**src/rtl/reg_file_sb_pkg.sv**
```systemverilog
// reg_file_sb_pkg: shared widths, zero-register address and scoreboard counter ops
package reg_file_sb_pkg;
    localparam int DEF_DATA_W = 32;
    localparam int DEF_ADDR_W = 5;
    localparam int ZERO_ADDR  = 0;
    typedef enum logic [1:0] {
        CNT_HOLD,
        CNT_INC,
        CNT_DEC,
        CNT_CLR
    } cnt_op_e;
endpackage

```
**src/rtl/reg_file_sb_scoreboard.sv**
```systemverilog
// reg_file_sb_scoreboard: pending-write busy bits with flush > claim > clear priority and popcount counter
module reg_file_sb_scoreboard
    import reg_file_sb_pkg::*;
#(
    parameter int ADDR_W   = DEF_ADDR_W,
    parameter int ZERO_REG = 1
) (
    input  logic                   clk,
    input  logic                   reset,
    input  logic                   claim_en,
    input  logic [ADDR_W-1:0]      claim_addr,
    input  logic                   wr_en,
    input  logic [ADDR_W-1:0]      wr_addr,
    input  logic                   flush,
    output logic [2**ADDR_W-1:0]   busy,
    output logic [ADDR_W:0]        pend_cnt
);
    localparam int NUM_REGS = 2**ADDR_W;
    logic                claim_ok;
    logic                inc;
    logic                dec;
    logic [NUM_REGS-1:0] set_mask;
    logic [NUM_REGS-1:0] clr_mask;
    cnt_op_e             op;
    always_comb begin
        claim_ok = claim_en && !(ZERO_REG != 0 && claim_addr == ADDR_W'(ZERO_ADDR));
        set_mask = claim_ok ? NUM_REGS'(1) << claim_addr : '0;
        clr_mask = wr_en ? NUM_REGS'(1) << wr_addr : '0;
        inc      = claim_ok && !busy[claim_addr];
        // a same-address claim keeps the bit set, so that write does not count down
        dec      = wr_en && busy[wr_addr] && !(claim_ok && claim_addr == wr_addr);
        op       = flush ? CNT_CLR : (inc && !dec) ? CNT_INC : (dec && !inc) ? CNT_DEC : CNT_HOLD;
    end
    always_ff @(posedge clk or posedge reset) begin
        if (reset) begin
            busy     <= '0;
            pend_cnt <= '0;
        end else begin
            busy     <= flush ? '0 : (busy & ~clr_mask) | set_mask;
            pend_cnt <= op == CNT_CLR ? '0 :
                        op == CNT_INC ? pend_cnt + 1'b1 :
                        op == CNT_DEC ? pend_cnt - 1'b1 : pend_cnt;
        end
    end
endmodule

```
**src/rtl/reg_file_sb.sv**
```systemverilog
// reg_file_sb: multi-read-port register file with write-through bypass, optional zero register and scoreboard
module reg_file_sb
    import reg_file_sb_pkg::*;
#(
    parameter int DATA_W   = DEF_DATA_W,
    parameter int ADDR_W   = DEF_ADDR_W,
    parameter int NUM_RD   = 2,
    parameter int ZERO_REG = 1
) (
    input  logic                     clk,
    input  logic                     reset,
    input  logic [NUM_RD*ADDR_W-1:0] rd_addr,
    output logic [NUM_RD*DATA_W-1:0] rd_data,
    output logic [NUM_RD-1:0]        rd_busy,
    input  logic                     wr_en,
    input  logic [ADDR_W-1:0]        wr_addr,
    input  logic [DATA_W-1:0]        wr_data,
    input  logic                     claim_en,
    input  logic [ADDR_W-1:0]        claim_addr,
    input  logic                     flush,
    output logic [ADDR_W:0]          pend_cnt
);
    localparam int NUM_REGS = 2**ADDR_W;
    logic [DATA_W-1:0]   regs [NUM_REGS];
    logic [NUM_REGS-1:0] busy;
    always_ff @(posedge clk or posedge reset) begin
        if (reset) begin
            for (int r = 0; r < NUM_REGS; r++) regs[r] <= '0;
        end else if (wr_en && !(ZERO_REG != 0 && wr_addr == ADDR_W'(ZERO_ADDR))) begin
            regs[wr_addr] <= wr_data;
        end
    end
    reg_file_sb_scoreboard #(
        .ADDR_W   (ADDR_W),
        .ZERO_REG (ZERO_REG)
    ) u_sb (
        .clk        (clk),
        .reset      (reset),
        .claim_en   (claim_en),
        .claim_addr (claim_addr),
        .wr_en      (wr_en),
        .wr_addr    (wr_addr),
        .flush      (flush),
        .busy       (busy),
        .pend_cnt   (pend_cnt)
    );
    // a same-cycle writeback both forwards its data and releases the stall
    for (genvar i = 0; i < NUM_RD; i++) begin : g_rd
        logic [ADDR_W-1:0] a;
        logic              z;
        logic              hit;
        assign a   = rd_addr[i*ADDR_W +: ADDR_W];
        assign z   = ZERO_REG != 0 && a == ADDR_W'(ZERO_ADDR);
        assign hit = wr_en && wr_addr == a && !z;
        assign rd_data[i*DATA_W +: DATA_W] = z ? '0 : hit ? wr_data : regs[a];
        assign rd_busy[i] = busy[a] && !hit && !z;
    end
endmodule

```
**config.mk**
```make
export PLATFORM = asap7
export DESIGN_NAME = reg_file_sb
export DESIGN_NICKNAME = d
export VERILOG_FILES = /design/src/rtl/reg_file_sb_pkg.sv /design/src/rtl/reg_file_sb_scoreboard.sv /design/src/rtl/reg_file_sb.sv
export SDC_FILE = /design/constraint.sdc
export NUM_CORES = 2
export LEC_CHECK = 0
export BUFFER_PORTS_ARGS = -buffer_cell BUFx4_ASAP7_75t_R
export CAP_MARGIN = 20
export CORE_MARGIN = 3
export CORE_UTILIZATION = 51
export CORNER = TC
export CTS_CLUSTER_SIZE = 25
export DETAILED_ROUTE_END_ITERATION = 10
export GPL_TIMING_DRIVEN = 0
export PLACE_DENSITY = 0.74
export RECOVER_POWER = 100
export REMOVE_ABC_BUFFERS = 1
export SYNTH_ARGS = -nofsm -noshare
export SYNTH_HDL_FRONTEND = slang
export SYNTH_SLANG_ARGS = --single-unit
```
**constraint.sdc**
```tcl
# times in ps, capacitances in fF
create_clock -name clk -period 3660 [get_ports clk]
set_input_delay 366 -clock clk [delete_from_list [all_inputs] [get_ports clk]]
set_output_delay 366 -clock clk [all_outputs]
set_load 3 [all_outputs]
```
After elaboration in Yosys (flattened, before gate mapping)
Index checks and enable logic that the tools add are counted.

Add/subtract/negate cells: 2. Order comparisons: 8. Equality and inequality tests: 6. Shifts and indexed selects: 2. Multiplexer cells: 30. Bitwise gates (word level): 6. Reductions and logical operators: 32.

Operators with widths (count): 1024-bit bitwise mux (1); 32-bit two-way mux (12); 32-bit binary-select mux with 5-bit select (2); 32-bit demux with 5-bit select (1); 1-bit by 5-bit << shifter with 32-bit output (first input constant) (2); 32-bit bitwise AND (1); 32-bit NOT (1); 32-bit bitwise OR (1); 5-bit by 6-bit < comparator with 1-bit output (second input constant) (4); 1-bit binary-select mux with 5-bit select (4); 5-bit zero test (4); 6-bit greater-or-equal comparator (second input constant) (3); 6-bit two-way mux (3); 5-bit NOT with 6-bit output (3); 1-bit logical AND (17); 5-bit == test (3); 1-bit zero test (10); 6-bit by 1-bit adder with 6-bit output (second input constant) (1); 6-bit by 1-bit < comparator with 1-bit output (second input constant) (1); 2-bit two-way mux (3); 6-bit by 1-bit subtractor with 6-bit output (second input constant) (1); 2-bit == test (second input constant) (2); 1-bit two-way mux (4); 3-bit nonzero test (1); 2-bit by 1-bit == test with 1-bit output (second input constant) (1).

Register bits after elaboration: 1062. Input bits: 57. Output and inout bits: 72. Logic and storage cells: 120.

Depth between registers and ports, before layout
Depth after elaboration: 14. Depth in mapped cells: 15. Mapped depth without buffers: 11.

Cells and area by module
From an unflattened synthesis, not the netlist that was laid out.

Cells, all modules: 7516. Area, all modules: 987.562 um2.

By module, submodules not included: reg_file_sb (instances 1, cells each 7141, area an instance 942.466 um2, sequential area each 376.047 um2); reg_file_sb_scoreboard (instances 1, cells each 375, area an instance 45.096 um2, sequential area each 14.405 um2).

Worst setup path before layout
No wires, ideal clock.

Kind: in2out. Start: input port rd_addr[6]. End: output port rd_data[40]. Arrival: 651.3 ps. Required time: 3294.0 ps. Path slack: 2642.7 ps. Stages: 11. Path buffers: 3. Cells stage by stage: BUFx2 > INVx1 > BUFx2 > BUFx2 > NAND2x1 > OA211x2 > OR3x1 > AO21x1 > AND3x1 > OA21x2 > AO21x1.

Longest elaborated chain between the ends: 6. Elaborated cells between the ends (all ways): 11. Those cells by class: eq/ne (1); mux (5); bitwise (1); reduce/logical (4).

RTL lines: from (decl) (RTL line reg_file_sb.sv:12) `input logic [NUM_RD*ADDR_W-1:0] rd_addr,`; 5-bit NOT with 6-bit output (not written as such) (RTL line reg_file_sb.sv:55) `assign rd_data[i*DATA_W +: DATA_W] = z ? '0 : hit ? wr_data : regs[a];`; 32-bit binary-select mux with 5-bit select (RTL line reg_file_sb.sv:55); 32-bit two-way mux (not written as such) (2 in a row) (RTL line reg_file_sb.sv:55); 32-bit two-way mux (RTL line reg_file_sb.sv:55); 32-bit two-way mux * (RTL line reg_file_sb.sv:55); to (decl) (RTL line reg_file_sb.sv:13) `output logic [NUM_RD*DATA_W-1:0] rd_data,`.

Mark *: on every way between the ends. The rest lies on a longest branch, timed or not. The select of a mux whose other input is x is not followed.

Worst setup path after layout
Start: input port rd_addr[1]. End: output port rd_data[8].

The elaborated chain is that of the path after synthesis.

==> impl_results.md <==
* Final hold vios at 0
* #FFs+latches synth at 1030
* FP Rows at 162
* Starting Density at 51.6%
* Pre-CTS WS at 2154 ps
* Post-DP HPWL at 19900 µm
* Total CTS buffers at 58
* Critical Path Start Type: input port
* Worst reg2reg startpoint: u_sb.busy[19]
* Residual DRC at 0
* Clock Path Buffers at 3
* Via density at 9.19
* Total routing usage reported by global routing at 14.0%
* Ports at 129
* Crit end category: output pin
* CTS sink cnt at 1030
* Fraction of layout cells with a size suffix above 1 at 33.1%
* Post-synthesis cell count at 7759
* Routed wl M3 at 15200 µm
* Total Power at 1.15 mW
* TNS Setup at 0 ps
* Clk Latency, worst-skew pair at 101 ps
* Largest net degree at the start of global routing at 122
* YS warnings at 1
* # setup viols final at 0
* Grt total ovfl at 0
* Worst path most repeated cell: BUFx2
* Clock transition at the registers of the reported paths at 20 ps
* DP Area at 1080 µm²
* Final worst-path setup slack at 1311 ps
* Status: finished, violations left
* Vias in the first global route at 69000
* PortBufs at 128
* Post-synthesis cell area at 997 µm²
* Via count at 81900
* Slowest cell on crit path: INVx1
* Worst hold start: u_sb.pend_cnt[1]
* M4 WL post-DR at 6100 µm
* Non-Filler Instances at 8905
* Setup Buffers After CTS at 0
* Worst EP arrival at 1983 ps
* Crit path from: rd_addr[1]
* P per Cell Area at 1060 nW/µm²
* Achievable Freq at 0.426 GHz
* Avg WL per Cell at 3.47 µm
* Post-cts resize count at 0
* Max-Slew Margin vs Limit at -99.6%
* Minimum clock period at 2349 ps
* Die W at 50.2 µm
* Max Used Layer: M7
* Worst Path Required at 3294 ps
* Final RePlAce weighted congestion at 0.567
* CP peak stage delay at 256 ps
* Worst Path Buf+Inv at 10
* Worst Hold Class: flip-flop to flip-flop
* # H-tree levels at 2
* Synth-to-Final Area Change at 8.50%
* Failing checks: capacitance limit, slew limit
* Root Driver: BUFx16f
* # fillers at 9717
* Dpl cells at 8795
* Worst slew pin tran at 639 ps
* Core area at 1930 µm²
* Synth Area per Inst at 0.128 µm²
* Synth cell types at 39
* Layout Nets at 8511
* LEAKAGE at 780 nW
* DRT M2 WL at 8760 µm
* Initial DRT Pass Iterations at 5
* Total Wirelength at 30900 µm
* Design Area, Final at 1080 µm²
* Die ar. at 2520 µm²
* Crit-path cells: BUFx2 -> BUFx2 -> BUFx2 -> BUFx2 -> INVx1 -> BUFx2 -> NAND2x1 -> BUFx2 -> BUFx2 -> BUFx2 -> OAI22x1 -> OR3x1 -> OA211x2 -> OA211x2 -> AO21x1 -> BUFx4
* Max-cap viol count at 1
* Post-DRT Antenna Nets at 0
* Fin util at 56.0%
* Die H at 50.2 µm
* First-pass GRT wire length at 43900 µm
* WHS at 63.6 ps
* Worst path top cell family by delay: buffers and inverters
* Slew Viols, Final at 730
* Worst Path Class, Setup: input port to output pin
* TritonCTS clock tree: built
* Initial DRC Count at 2713
* Post-Route Skew at 4.48 ps
* CP Max Fanout at 100
* Sequential-to-total area share from yosys stat at 39.2%
* RSZ-0062 raised after global routing: false
* Cts hold-fix bufs at 0
* # diodes at 0
* Maximum vdd drop at 0.703 mV
* Final period util at 64.2%
==> placed cells by master, fill, tap and decap left out, types with 41 or more instances in the layout <==
master and instances:
AO221x1 64, AND2x2 41, NOR2x1 74, AND3x1 82, OAI21x1 52, BUFx10 56
OA211x2 906, BUFx4 121, OA21x2 1247, NAND2x1 1369, INVx1 607, DFFASRHQNx1 1030
OR3x1 360, BUFx24 88, TIEHIx1 1030, BUFx2 229, AO21x1 906
==> area by class of cell <==
type	instances	area, µm²	area share [%]
repair buffers	444	57.6	5.32
tie cells	1030	45.1	4.17
multi-input cells	5272	517	47.8
clock inverters	11	0.962	0.0890
well taps	406	11.8	1.09
flip-flops and latches	1030	390	36.1
clock buffers	95	31.2	2.88
inverters	617	27.3	2.52
==> per-layer routing <==
metal  up-vias  global-route usage [%]
M6           4                  0.0578
M3        8817                    28.9
M7           -                  0.0239
M1       27100                       -
M5          15                    2.38
M2       45300                    32.0
M4         636                    4.48
==> worst reg2reg max path, delay by kind of cell, from the launching register on <==
family / cells / stage delay (ps)
AO/OA/AOI/OAI: 5 / 172
adder cells (fa/ha/maj): 1 / 48
flip-flops: 1 / 82
AND/OR/NAND/NOR: 5 / 149
==> flip-flops by register name, summed over array words and instances, names as in the netlist <==
register       count
regs             992
u_sb.busy         32
u_sb.pend_cnt      6
==> final timing paths <==
| check | end | slack [ps] | cells past startpoint |
|---|---|---|---|
| setup / recovery | rd_data[8] | 1311 | 16 |
| hold / removal | u_sb.pend_cnt[1] | 64 | 1 |
| setup reg to reg | u_sb.pend_cnt[4] | 3186 | 11 |
| hold reg to reg | u_sb.pend_cnt[1] | 64 | 1 |
| max in group asynchronous | regs[428] | 2748 | 6 |
| min in group asynchronous | regs[349] | 335 | 3 |
==> synth_stat cells (all sizes together) <==
cell type | number | area [µm²]
AND2 | 41 | 3.59
AND3 | 82 | 7.17
AND4 | 33 | 3.37
AND5 | 1 | 0.117
AO21 | 907 | 79.4
AO221 | 64 | 9.33
AO32 | 10 | 1.17
AOI21 | 7 | 0.816
AOI211 | 1 | 0.175
BUF | 839 | 62.1
DFFASRHQN | 1030 | 390
FA | 1 | 0.204
INV | 617 | 27.0
NAND2 | 1370 | 120
NAND3 | 1 | 0.160
NOR2 | 74 | 6.47
NOR3 | 5 | 0.933
OA21 | 1247 | 127
OA211 | 906 | 106
OA22 | 1 | 0.146
OA31 | 4 | 0.875
OA33 | 1 | 0.146
OAI21 | 52 | 6.07
OAI22 | 40 | 5.83
OR2 | 40 | 3.50
OR3 | 360 | 31.5
OR4 | 9 | 0.919
TIEHI | 1 | 0.0437
XNOR2 | 10 | 1.62
XOR2 | 5 | 0.802
==> where the power goes <==
| group | internal, mW | switching (mW) | total [mW] |
|---|---|---|---|
| clock network | 0.189 | 0.124 | 0.313 |
| registers | 0.393 | 0.0547 | 0.448 |
| logic | 0.216 | 0.171 | 0.388 |
==> logic make-up after synthesis <==
kind of cell,share of synthesized area [%]
DFF,39.2
other,0.00439
xor gates and xnor gates,0.243
buffers and inverters,8.94
and+or+nand+nor,17.8
AOI/OAI and AO/OA,33.8
adders and majority gates,0.0205
No activity file was read; power rests on OpenSTA's default activity.
